==> src/rtl/pwm_duty_capture.sv <==
// PWM duty capture: recovers the 4-bit duty level and per-period counts from a sampled PWM line.
// Ports: clk, rst (async active-low), pwm_in -> level, high_cnt, period_cnt, valid, period_err, stuck.
module pwm_duty_capture #(
    parameter int PERIOD_LOG2 = 4,
    parameter int CNT_W       = 8,
    parameter int TIMEOUT     = 64
) (
    input  logic             clk,
    input  logic             rst,
    input  logic             pwm_in,
    output logic [3:0]       level,
    output logic [CNT_W-1:0] high_cnt,
    output logic [CNT_W-1:0] period_cnt,
    output logic             valid,
    output logic             period_err,
    output logic             stuck
);

    typedef enum logic [1:0] {SYNC, HIGH, LOW} state_t;

    localparam logic [CNT_W-1:0] ONES = '1;
    localparam logic [CNT_W-1:0] NOM  = CNT_W'(2 ** PERIOD_LOG2);
    localparam logic [CNT_W-1:0] TMO  = CNT_W'(TIMEOUT);

    state_t           state, state_nx;
    logic             s1, s, s_d;
    logic [1:0]       warm;
    logic [CNT_W-1:0] hc, pc, hc_nx, pc_nx, tcnt;
    logic             live, rise, fall, edge_any;
    logic             commit, tmo_hit;
    logic [CNT_W+3:0] scaled;
    logic [3:0]       lvl;

    function automatic logic [CNT_W-1:0] inc(input logic [CNT_W-1:0] v);
        return (v == ONES) ? v : v + 1'b1;
    endfunction

    // Edges are ignored until the edge-detect flop holds a real sample,
    // so a line already high at reset release is not seen as a rise.
    assign live     = (warm == 2'd3);
    assign rise     = live & s & ~s_d;
    assign fall     = live & ~s & s_d;
    assign edge_any = rise | fall;
    assign commit   = (state == LOW) & rise;
    assign tmo_hit  = live & ~stuck & ~edge_any & (tcnt == TMO - 1'b1);

    assign scaled = {hc, 4'b0000} >> PERIOD_LOG2;
    assign lvl    = (|scaled[CNT_W+3:4]) ? 4'hF : scaled[3:0];

    always_comb begin
        state_nx = state;
        hc_nx    = hc;
        pc_nx    = pc;
        if (tmo_hit) begin
            state_nx = SYNC;
        end else begin
            case (state)
                SYNC: begin
                    if (rise) begin
                        state_nx = HIGH;
                        hc_nx    = CNT_W'(1);
                        pc_nx    = CNT_W'(1);
                    end
                end
                HIGH: begin
                    pc_nx = inc(pc);
                    if (fall) state_nx = LOW;
                    else      hc_nx    = inc(hc);
                end
                LOW: begin
                    if (rise) begin
                        state_nx = HIGH;
                        hc_nx    = CNT_W'(1);
                        pc_nx    = CNT_W'(1);
                    end else begin
                        pc_nx = inc(pc);
                    end
                end
                default: state_nx = SYNC;
            endcase
        end
    end

    always_ff @(posedge clk or negedge rst) begin
        if (!rst) begin
            s1    <= 1'b0;
            s     <= 1'b0;
            s_d   <= 1'b0;
            warm  <= 2'd0;
            state <= SYNC;
            hc    <= '0;
            pc    <= '0;
            tcnt  <= '0;
        end else begin
            s1    <= pwm_in;
            s     <= s1;
            s_d   <= s;
            if (!live) warm <= warm + 2'd1;
            state <= state_nx;
            hc    <= hc_nx;
            pc    <= pc_nx;
            if (!live || edge_any) tcnt <= '0;
            else                   tcnt <= inc(tcnt);
        end
    end

    always_ff @(posedge clk or negedge rst) begin
        if (!rst) begin
            level      <= 4'd0;
            high_cnt   <= '0;
            period_cnt <= '0;
            valid      <= 1'b0;
            period_err <= 1'b0;
            stuck      <= 1'b0;
        end else begin
            valid <= 1'b0;
            if (commit) begin
                valid      <= 1'b1;
                high_cnt   <= hc;
                period_cnt <= pc;
                period_err <= (pc != NOM);
                level      <= lvl;
                stuck      <= 1'b0;
            end else if (tmo_hit) begin
                valid      <= 1'b1;
                stuck      <= 1'b1;
                period_err <= 1'b1;
                level      <= s ? 4'hF : 4'h0;
                high_cnt   <= s ? ONES : '0;
                period_cnt <= s ? ONES : '0;
            end else if (edge_any) begin
                stuck <= 1'b0;
            end
        end
    end

endmodule

==> config.mk <==
export PLATFORM = ihp-sg13g2
export DESIGN_NAME = pwm_duty_capture
export DESIGN_NICKNAME = d
export VERILOG_FILES = /design/src/rtl/pwm_duty_capture.sv
export SDC_FILE = /design/constraint.sdc
export NUM_CORES = 1
export LEC_CHECK = 0
export BUFFER_PORTS_ARGS = -buffer_cell sg13g2_buf_2
export CAP_MARGIN = 20
export CORE_UTILIZATION = 30
export DETAILED_ROUTE_END_ITERATION = 16
export PLACE_DENSITY_LB_ADDON = 0.2
export REMOVE_ABC_BUFFERS = 1
export SLEW_MARGIN = 40
export SYNTH_ARGS = -nofsm -noshare
export SYNTH_HDL_FRONTEND = slang
export SYNTH_SLANG_ARGS = --single-unit
export TNS_END_PERCENT = 20
==> constraint.sdc <==
create_clock -name clk -period 1.3 [get_ports clk]
set_input_delay 0.065 -clock clk [delete_from_list [all_inputs] [get_ports clk]]
set_output_delay 0.065 -clock clk [all_outputs]
set_load 0.1 [all_outputs]
After elaboration in Yosys (flattened, before gate mapping) --
Cells that the tools add are included.
Operators by class: multiplexer cells 28, $add $sub $neg 4, equality and inequality tests 15, reduce and logical (&&, ||, !) cells 12, bitwise gates (word level) 14
Operators with widths (number):
- $mux 8 | 11
- $add 8x1->8 const B | 3
- $eq 8x8->1 const B | 3
- $pmux 8 s3 | 1
- $mux 4 | 4
- $pmux 8 s2 | 1
- $and 1x1->1 | 8
- $eq 8x6->1 const B | 1
- $ne 2x2->1 const B | 4
- $ne 8x5->1 const B | 1
- $mux 1 | 7
- $mux 2 | 3
- $reduce_bool 3->1 | 2
- $not 1->1 | 5
- $reduce_and 5->1 | 1
- $eq 2x2->1 const B | 2
- $pmux 2 s2 | 1
- $reduce_bool 2->1 | 2
- $reduce_or 4->1 | 1
- $ne 3x1->1 const B | 1
- $ne 3x3->1 const B | 1
- $reduce_and 3->1 | 1
- $add 2x1->2 const B | 1
- $eq 2x1->1 const B | 1
- other kinds (7) | 7
Word-level totals: register bits 54

Logic depth before layout (Yosys ltp) --
Gate-level depths: netlist (run 1).
depth after elaboration 9, depth in mapped cells 7

Worst setup path before layout (run 1) --
OpenSTA, ideal clock, no wires.
path kind flip-flop to flip-flop, start reg stuck, end reg pc[0], path slack 0.010 ns, stages on the path, launching flop included 7, library setup time 0.122 ns, buffers on the path 1, arrival 1.168 ns, cell sequence dfrbpq_1 > nor3_1 > and3_1 > a221oi_1 > buf_2 > nand3b_1 > mux2_1
Between the ends: word-level cells in the longest chain between the ends 6
RTL lines:
- from (decl) | RTL line 16 | output logic stuck
- from (signal assigned) | RTL line 114 | stuck <= 1'b0;
- from (signal assigned) | RTL line 123 | stuck <= 1'b0;
- from (signal assigned) | RTL line 126 | stuck <= 1'b1;
- $not 1->1 | RTL line 45 | assign tmo_hit = live & ~stuck & ~edge_any & (tcnt == TMO - 1'b1);
- $and 1x1->1 (3 in series) | RTL line 45
- $not 1->1 (no source line)
- $reduce_and 3->1 (no source line)
- to (signal assigned) | RTL line 101 | pc <= pc_nx;
- to (decl) | RTL line 28 | logic [CNT_W-1:0] hc, pc, hc_nx, pc_nx, tcnt;
Every way passes these cells. A chain may end at the register's enable or synchronous reset.

Final worst setup path (run 1) --
start reg s, end reg period_cnt[3]
Between the ends: word-level cells in the longest chain between the ends 8
RTL lines:
- from (decl) | RTL line 26 | logic s1, s, s_d;
- from (signal assigned) | RTL line 87 | s <= 1'b0;
- from (signal assigned) | RTL line 96 | s <= s1;
- $not 1->1 | RTL line 42 | assign fall = live & ~s & s_d;
- $and 1x1->1 (2 in series) | RTL line 42
- $or 1x1->1 | RTL line 43 | assign edge_any = rise | fall;
- $not 1->1 | RTL line 45
- $and 1x1->1 (2 in series) | RTL line 45
- $reduce_bool 2->1 (no source line)
- to (signal assigned) | RTL line 120 | period_cnt <= pc;
- to (signal assigned) | RTL line 130 | period_cnt <= s ? ONES : '0;
- to (decl) | RTL line 13 | output logic [CNT_W-1:0] period_cnt,
Parallel ways exist; a longest one is shown, timed or not. The select of a mux whose other input is x is not followed.

==> results of run 1 <==
[worst paths after layout]
check | startpoint | end | cells past startpoint
worst max-delay path | s | period_cnt[3] | 6
worst max register to register | s | period_cnt[3] | 6
worst min register to register | s1 | s | 0
max in group asynchronous | rst | tcnt[7] | 3
min in group clk | s1 | s | 0
worst min-delay path | rst | high_cnt[2] | 2
[flip-flops by register name, indices dropped and copies added, names as in the netlist]
name / flops
state: 2
hc: 8
warm: 2
pc: 8
period_cnt: 8
s_d: 1
s: 1
high_cnt: 8
valid: 1
tcnt: 8
stuck: 1
level: 4
s1: 1
period_err: 1
[repair_timing]
item | CTS | global route
hold buffers | 1 | 0
setup endpoints to repair | 0 | 23
resized for setup | 0 | 8
hold endpoints to repair | 1 | 0
setup buffers | 0 | 1
[metal layers]
layer   up-vias  track usage  part of all wire
Metal3       30       0.0799              0.45
Metal2     1047        0.118              0.53
Metal4        0      0.00190             0.021
Metal1     1202            -                 -
Metal5        -            0                 0
[cell type report]
| type | instances | area (um^2) |
|---|---|---|
| multi-input cells | 198 | 1920 |
| inverters | 19 | 103 |
| clock buffers | 9 | 131 |
| flip-flops and latches | 54 | 2650 |
| fillers | 1035 | 10300 |
| clock inverters | 2 | 10.9 |
| repair buffers | 72 | 664 |
[where the power goes]
part	switching, mW	total (mW)	internal (mW)
registers	0.196	2.99	2.79
clock network	0.358	0.619	0.260
logic	1.38	1.85	0.468
[placed cells by master, fill, tap and decap left out, drive strengths merged]
master	n
a221oi	12
inv	21
xor2	1
a22oi	5
nor2	19
a21o	1
nor4	3
nand2	20
mux2	2
and2	5
nand4	2
and4	6
nand3b	2
nor2b	7
dlygate4sd3	1
or4	1
nand3	22
nor3	14
dfrbpq	54
and3	3
nand2b	6
or2	3
buf	80
a21oi	32
xnor2	2
o21ai	30
[cells by family (layout without fill, tap and decap cells)]
logic type             after synthesis  in the layout  synth area share
AO/OA/AOI/OAI                       80             80             0.166
XOR/XNOR                             3              3           0.00898
buffers and inverters               32            102            0.0603
flip-flops                          54             54             0.546
multiplexers                         2              2           0.00749
AND/OR/NAND/NOR                    113            113             0.212
[stage by stage]
step / hold WS [ns] / TNS [ns] / setup WS, ns / power (mW)
floorplan: 0.0972 / -10.07 / -0.417 / 4.37
global placement: 0.159 / 0 / 0.0566 / 4.89
detailed placement: 0.160 / 0 / 0.0502 / 4.89
finish: 0.199 / 0 / 0.0976 / 5.45
CTS: 0.201 / 0 / 0.0347 / 5.50
global route: 0.206 / -0.0691 / -0.0300 / 5.71
==> results.toml, run 1 <==
[placed_design]
post-dp-hpwl_mm = 6.93
port_buffers = 25
gp_congestion = 0.454
place.detailed.instances = 341
placed_cell_area_mm2 = 0.00529

[sta]
rsz0062_at_grt = "true"
min_period_ns = 1.20
clock_skew_ns = 0.00635
drv_fanout = 0
slew-limit-headroom = 0.868
report.final.setup_viol = 0
timing_hold_violations_final = 0
worst_pin_slew_ns = 0.330
timing.final.max_slew_violations = 0
finalCritPeriodShare = 0.925
fmax_mhz = 832

[critical_path]
startpoint_type_of_the_worst_setup_path = "flip-flop"
path_buf_inv = 1
worst-setup-path-type = "reg2reg"
ff2ff_setup_slack_ns = 0.1
worst_ep_required_time_ns = 1.41
critical-path-slowest-cell = "dfrbpq_1"
timing.critical_path.arrival_ns = 1.31
crit_fanout = 7
critical_path.most_common_cell = "and3_2"
cpLargestDelayFamily = "simple AND/OR/NAND/NOR gates"
timing.critical_path.cells = "xnor2_1 -> and3_2 -> and3_2 -> buf_2 -> a21oi_1 -> o21ai_1"
cpPeakStageDelay_ns = 0.25
worstSetupEndpointType = "flip-flop"

[grt]
antenna_found_initial = 0
grt.total_usage = 0.0488
grt_remaining_overflow = 0
grt_pass1_wl_mm = 14.7
grt_max_degree = 9
number_of_global_route_vias_before_repair = 2351

[finish]
count_of_non_filler_cells_in_the_finished_layout = 354
share_of_post_route_cells_with_drive_strength_above_1 = 0.158
flow.area_growth_from_synthesis_pct = 13.0
finish.instance_area_mm2 = 0.00548
post-route-util = 0.347
antenna_cells = 0
design.final.nets = 357

[detailed_routing]
antenna_left = 0
routed_wire_length_per_instance_um = 25.9
firstDrtPassIters = 4
wirelength_mm = 9.18
number_of_drc_violations_after_detailed_routing = 0
wirelength_metal2_mm = 4.83
routed-wl-metal4_um = 190
vias_per_cell = 6.44
route.vias.total = 2279
drtIter0Drc = 122
route.metal3.wl_mm = 4.17

[cts]
cts_made_buffers = 9
clk_latency_ns = 0.24
cts_root_buf = "buf_4"
cts_tree = "built"
cts.htree.levels = 3
number_of_clock_sinks = 54
cts-root-to-sink-buffers = 2
clk_pin_slew_worst_paths_ns = 0.05

[flow_run]
cap_viol_max_count = 0

[hold_path]
hold_wc_path_type = "in2async"

[logic_synthesis]
post_synth_most_frequent_cells = "54 x dfrbpq_1, 32 x a21oi_1, 30 x o21ai_1, 22 x nand3_1"
dominantRegCellSynth = "dfrbpq_1"
netlist.area_leader.share = 0.546
synth_seq_cells = 54
postSynthCellCount = 284
syn_area_per_cell_um2 = 17.1
synth_area_mm2 = 0.00485
yosysWarnings = 1
yosys-top-cells-area = "dfrbpq_1 55%, a21oi_1 6.0%, o21ai_1 5.6%"
yosysSeqAreaShare = 0.546
synth_largest_area_cell = "dfrbpq_1"
synth.lib_cells_used.distinct = 30
synth.most_common_cell = "dfrbpq_1"

[floorplanning]
die_height_um = 162
chipWidth_um = 162
design.core.area_mm2 = 0.0158
tapcell.inserted = 0
num_rows = 33
start_util = 0.307
i_o_pin_count = 26
floorplan.die_area_mm2 = 0.0263

[power]
p_per_area_mw_per_mm2 = 996
vdd_ir_drop_max_uv = 9090
cellLeakagePower_nw = 668

[status]
result_of_the_run = "finished clean"
Note: power is estimated with default switching activity, not from simulation.
==> run 2: changes to the inputs <==
--- a/config.mk
+++ b/config.mk
@@ -5,11 +5,12 @@
 export SDC_FILE = /design/constraint.sdc
 export NUM_CORES = 1
 export LEC_CHECK = 0
+export ABC_CLOCK_PERIOD_IN_PS = 1300
 export BUFFER_PORTS_ARGS = -buffer_cell sg13g2_buf_2
 export CAP_MARGIN = 20
 export CORE_UTILIZATION = 30
 export DETAILED_ROUTE_END_ITERATION = 16
-export PLACE_DENSITY_LB_ADDON = 0.2
+export PLACE_DENSITY = 0.51
 export REMOVE_ABC_BUFFERS = 1
 export SLEW_MARGIN = 40
 export SYNTH_ARGS = -nofsm -noshare
==> run 2 against run 1 <==
Maximum frequency grew 0.74%. Combinational power about the same. Sequential share of layout area increased by 0.65 points. Sequential cell count is the same. Clock-buffer cell count unchanged. Register-to-register slack barely moved. Via count is 0.39% lower. Core utilization decreased by 0.44 points. Die area unchanged. Clock power is 2% lower. Critical path type unchanged.
==> results.toml, run 2 (synthesis results as in run 1) <==
[status]
result_of_the_run = "finished clean"

[cts]
number_of_clock_sinks = 54
cts.htree.levels = 3
cts_tree = "built"
cts_root_buf = "buf_4"
clk_latency_ns = 0.24
cts-root-to-sink-buffers = 2
cts_made_buffers = 9
clk_pin_slew_worst_paths_ns = 0.05

[critical_path]
startpoint_type_of_the_worst_setup_path = "flip-flop"
crit_fanout = 8
worstSetupEndpointType = "flip-flop"
ff2ff_setup_slack_ns = 0.11
worst_r2r_startpoint = "tcnt[6]"
cpPeakStageDelay_ns = 0.23
crit_start = "tcnt[6]"
timing.critical_path.cells = "nor3_1 -> and3_1 -> and3_2 -> buf_4 -> a221oi_1 -> a21oi_1"
timing.critical_path.arrival_ns = 1.30
worst_ep_required_time_ns = 1.40
r2r.worst_path.cells = 6
worst-setup-path-type = "reg2reg"
critical-path-slowest-cell = "dfrbpq_1"

[power]
p_per_area_mw_per_mm2 = 1000
cellLeakagePower_nw = 664
finalPower_mw = 5.43
vdd_ir_drop_max_uv = 27000

[placed_design]
place_ws_ns = 0.0450
post-dp-hpwl_mm = 6.66
port_buffers = 25
place.detailed.instances = 337
placed_cell_area_mm2 = 0.00521
gp_congestion = 0.448

[grt]
grt_max_degree = 9
grt_pass1_wl_mm = 14.5
grt_remaining_overflow = 0
antenna_found_initial = 0
grt.total_usage = 0.0477
number_of_global_route_vias_before_repair = 2303

[sta]
timing_hold_violations_final = 0
min_period_ns = 1.19
rsz0062_at_grt = "false"
timing.final.max_slew_violations = 0
final.hold.worst_slack_ns = 0.158
clock_skew_ns = 0.00504
fmax_mhz = 838
drv_fanout = 0
slew-limit-headroom = 0.879
tns_ns = 0
worst_pin_slew_ns = 0.304
pnr_worst_setup_slack_ns = 0.106
report.final.setup_viol = 0
finalCritPeriodShare = 0.918

[detailed_routing]
route.metal3.wl_mm = 4.05
drtIter0Drc = 125
firstDrtPassIters = 4
wirelength_metal2_mm = 4.54
route.vias.total = 2270
antenna_left = 0
wirelength_mm = 8.70
routed_wire_length_per_instance_um = 24.8
vias_per_cell = 6.47
number_of_drc_violations_after_detailed_routing = 0
routed-wl-metal4_um = 117

[floorplanning]
tapcell.inserted = 0
die_height_um = 162
chipWidth_um = 162
design.core.area_mm2 = 0.0158
start_util = 0.307
floorplan.die_area_mm2 = 0.0263
i_o_pin_count = 26
num_rows = 33

[finish]
most_common_cell_after_layout_fill_and_taps_aside = "dfrbpq_1"
count_of_non_filler_cells_in_the_finished_layout = 351
most-common-layout-cells = "53 x dfrbpq_1, 33 x buf_2, 32 x a21oi_1, 31 x buf_1, 30 x o21ai_1"
design.final.nets = 354
post-route-util = 0.342
finish.instance_area_mm2 = 0.00541
share_of_post_route_cells_with_drive_strength_above_1 = 0.145
flow.area_growth_from_synthesis_pct = 11.6
antenna_cells = 0

[flow_run]
cap_viol_max_count = 0

[hold_path]
hold_wc_path_type = "in2async"
## run 2: cell types whose count changed in the layout (fill, tap and decap cells not counted), sizes merged
| cell | delta |
|---|---|
| buf | -3 |
## run 2: worst paths after layout
kind                          endpoint
max                        high_cnt[4]
min                              pc[3]
max reg2reg                high_cnt[4]
min reg2reg                          s
max in group asynchronous     level[0]
min in group clk                     s
## run 2: what timing repair did
action,in CTS,in global routing
endpoints found under the hold margin,1,0
setup buffers,0,2
setup endpoints to repair,0,23
hold buffers,1,0
gates resized for setup,0,6
## run 2: layer usage
layer   vias up  part of all wire  global-route usage
Metal1     1200                 -                   -
Metal4        0             0.013                   0
Metal5        -                 0                   0
Metal3       30              0.47              0.0765
Metal2     1040              0.52               0.119
## run 2: cell type report
class,instances,area [um^2]
flip-flops and latches,54,2650
repair buffers,69,599
clock buffers,9,131
fillers,1064,10400
inverters,19,103
multi-input cells,198,1920
clock inverters,2,10.9
## run 2: where the power goes
part	switching, mW	total (mW)	internal [mW]
clock network	0.347	0.607	0.260
registers	0.201	2.99	2.79
logic	1.37	1.83	0.460
total	1.92	5.43	3.51
## run 2: critical path: cells and delay by family (launching register included)
kind / cells / cell delay, ns
and+or+nand+nor: 3 / 0.55
buffers and inverters: 1 / 0.13
DFF: 1 / 0.23
AOI/OAI and AO/OA: 2 / 0.14
==> run 3: changes to the inputs <==
--- a/config.mk
+++ b/config.mk
@@ -5,12 +5,12 @@
 export SDC_FILE = /design/constraint.sdc
 export NUM_CORES = 1
 export LEC_CHECK = 0
-export ABC_CLOCK_PERIOD_IN_PS = 1300
+export ABC_CLOCK_PERIOD_IN_PS = 1070
 export BUFFER_PORTS_ARGS = -buffer_cell sg13g2_buf_2
 export CAP_MARGIN = 20
 export CORE_UTILIZATION = 30
 export DETAILED_ROUTE_END_ITERATION = 16
-export PLACE_DENSITY = 0.51
+export PLACE_DENSITY = 0.52
 export REMOVE_ABC_BUFFERS = 1
 export SLEW_MARGIN = 40
 export SYNTH_ARGS = -nofsm -noshare
==> constraint.sdc (replaced) <==
create_clock -name clk -period 1.07 [get_ports clk]
set_input_delay 0.0535 -clock clk [delete_from_list [all_inputs] [get_ports clk]]
set_output_delay 0.0535 -clock clk [all_outputs]
set_load 0.1 [all_outputs]
==> run 3 against run 2 <==
The flow now finishes with violations (setup timing). Routed wire length rose by 7.0%. Sequential share of layout area fell by 4.6 points. Combinational power rose by 33%. Final cell count rose by 16%. Largest power group unchanged. Clock skew rose by 0.0025 ns. Sequential cell count did not move. Critical path type unchanged.
==> results.toml, run 3 (synthesis results as in run 1) <==
[sta]
timing_hold_violations_final = 0
pnr_worst_setup_slack_ns = -0.0700
report.final.setup_viol = 33
fmax_mhz = 877
final.hold.worst_slack_ns = 0.130
finalCritPeriodShare = 1.07
tns_ns = -0.947
timing.final.max_slew_violations = 0
rsz0062_at_grt = "true"
min_period_ns = 1.14
worst_pin_slew_ns = 0.227
drv_fanout = 0
clock_skew_ns = 0.00759
slew-limit-headroom = 0.909

[detailed_routing]
drtIter0Drc = 93
number_of_drc_violations_after_detailed_routing = 0
route.metal3.wl_mm = 4.21
antenna_left = 0
routed_wire_length_per_instance_um = 22.8
route.vias.total = 2472
firstDrtPassIters = 4
vias_per_cell = 6.06
routed-wl-metal4_um = 250
wirelength_metal2_mm = 4.86
wirelength_mm = 9.31

[finish]
post-route-util = 0.379
antenna_cells = 0
share_of_post_route_cells_with_drive_strength_above_1 = 0.199
fillers = 1046
most-common-layout-cells = "73 x buf_1, 48 x dfrbpq_1, 41 x buf_2, 30 x o21ai_1, 26 x a21oi_1"
flow.area_growth_from_synthesis_pct = 23.4
finish.instance_area_mm2 = 0.00598
most_common_cell_after_layout_fill_and_taps_aside = "buf_1"
count_of_non_filler_cells_in_the_finished_layout = 408
design.final.nets = 411

[power]
finalPower_mw = 6.77
cellLeakagePower_nw = 636
vdd_ir_drop_max_uv = 12600
p_per_area_mw_per_mm2 = 1130

[critical_path]
worst-setup-path-type = "reg2reg"
reg2reg_to = "high_cnt[7]"
worstSetupEndpointType = "flip-flop"
cpPeakStageDelay_ns = 0.21
critical-path-slowest-cell = "dfrbpq_2"
startpoint_type_of_the_worst_setup_path = "flip-flop"
worst_r2r_startpoint = "s"
r2r.worst_path.cells = 7
timing.critical_path.cells = "xnor2_1 -> buf_1 -> nand4_1 -> buf_4 -> buf_8 -> a221oi_1 -> a21oi_1"
crit_fanout = 7
worst_ep_required_time_ns = 1.19
ff2ff_setup_slack_ns = -0.07
timing.critical_path.arrival_ns = 1.26

[floorplanning]
chipWidth_um = 162
design.core.area_mm2 = 0.0158
i_o_pin_count = 26
floorplan.die_area_mm2 = 0.0263
start_util = 0.307
die_height_um = 162
num_rows = 33
tapcell.inserted = 0

[grt]
antenna_found_initial = 0
number_of_global_route_vias_before_repair = 2605
grt_max_degree = 9
grt.total_usage = 0.0509
grt_remaining_overflow = 0
grt_pass1_wl_mm = 15.5

[placed_design]
gp_congestion = 0.448
place_ws_ns = -0.0848
port_buffers = 25
placed_cell_area_mm2 = 0.00569
post-dp-hpwl_mm = 7.17
place.detailed.instances = 391

[status]
failed_checks = "setup timing"
result_of_the_run = "complete, but fails checks"

[cts]
cts_root_buf = "buf_4"
clk_latency_ns = 0.24
cts_tree = "built"
clk_pin_slew_worst_paths_ns = 0.05
number_of_clock_sinks = 54
cts.htree.levels = 3
cts-root-to-sink-buffers = 2
cts_made_buffers = 9

[flow_run]
cap_viol_max_count = 0

[hold_path]
hold_wc_path_type = "in2async"
[run 3: how the worst max path moves through the flow]
stage | start | to | slack, ns | depth (start not counted)
2_1_floorplan | stuck | high_cnt[2] | -0.65 | 4
3_3_place_gp | s | pc[0] | -0.05 | 6
3_5_place_dp | warm[1] | high_cnt[7] | -0.08 | 7
4_1_cts | tcnt[5] | high_cnt[7] | -0.06 | 7
5_1_grt | tcnt[3] | high_cnt[7] | -0.22 | 7
6_report | s | high_cnt[7] | -0.07 | 7
[run 3: where the power goes]
part / internal (mW) / switching [mW] / total (mW)
registers: 3.39 / 0.193 / 3.59
logic: 0.671 / 1.76 / 2.43
clock network: 0.316 / 0.434 / 0.751
[run 3: repair_timing]
item	CTS	global route
hold buffers	1	0
gates resized for setup	10	15
pin swaps	8	6
setup endpoints to repair	38	42
setup buffers	4	1
gates cloned	0	0
endpoints found under the hold margin	1	0
[run 3: layout make-up]
cell class	instances	area, um^2	share of cell area
inverters	19	103	0.0173
multi-input cells	198	1970	0.329
flip-flops and latches	54	2660	0.444
clock buffers	9	131	0.0218
repair buffers	126	1110	0.186
clock inverters	2	10.9	0.00182
[run 3: critical path, delay by kind of cell, from the launching register on]
kind                      cells  cell delay, ns
buffers and inverters         3            0.35
xor gates and xnor gates      1            0.10
and+or+nand+nor               1            0.17
DFF                           1            0.21
AOI/OAI and AO/OA             2            0.19
[run 3: per-layer routing]
| layer | vias to the layer above | global-route usage | share of wire |
|---|---|---|---|
| Metal4 | 0 | 0 | 0.027 |
| Metal1 | 1316 | - | - |
| Metal2 | 1112 | 0.126 | 0.52 |
| Metal5 | - | 0 | 0 |
| Metal3 | 44 | 0.0823 | 0.45 |
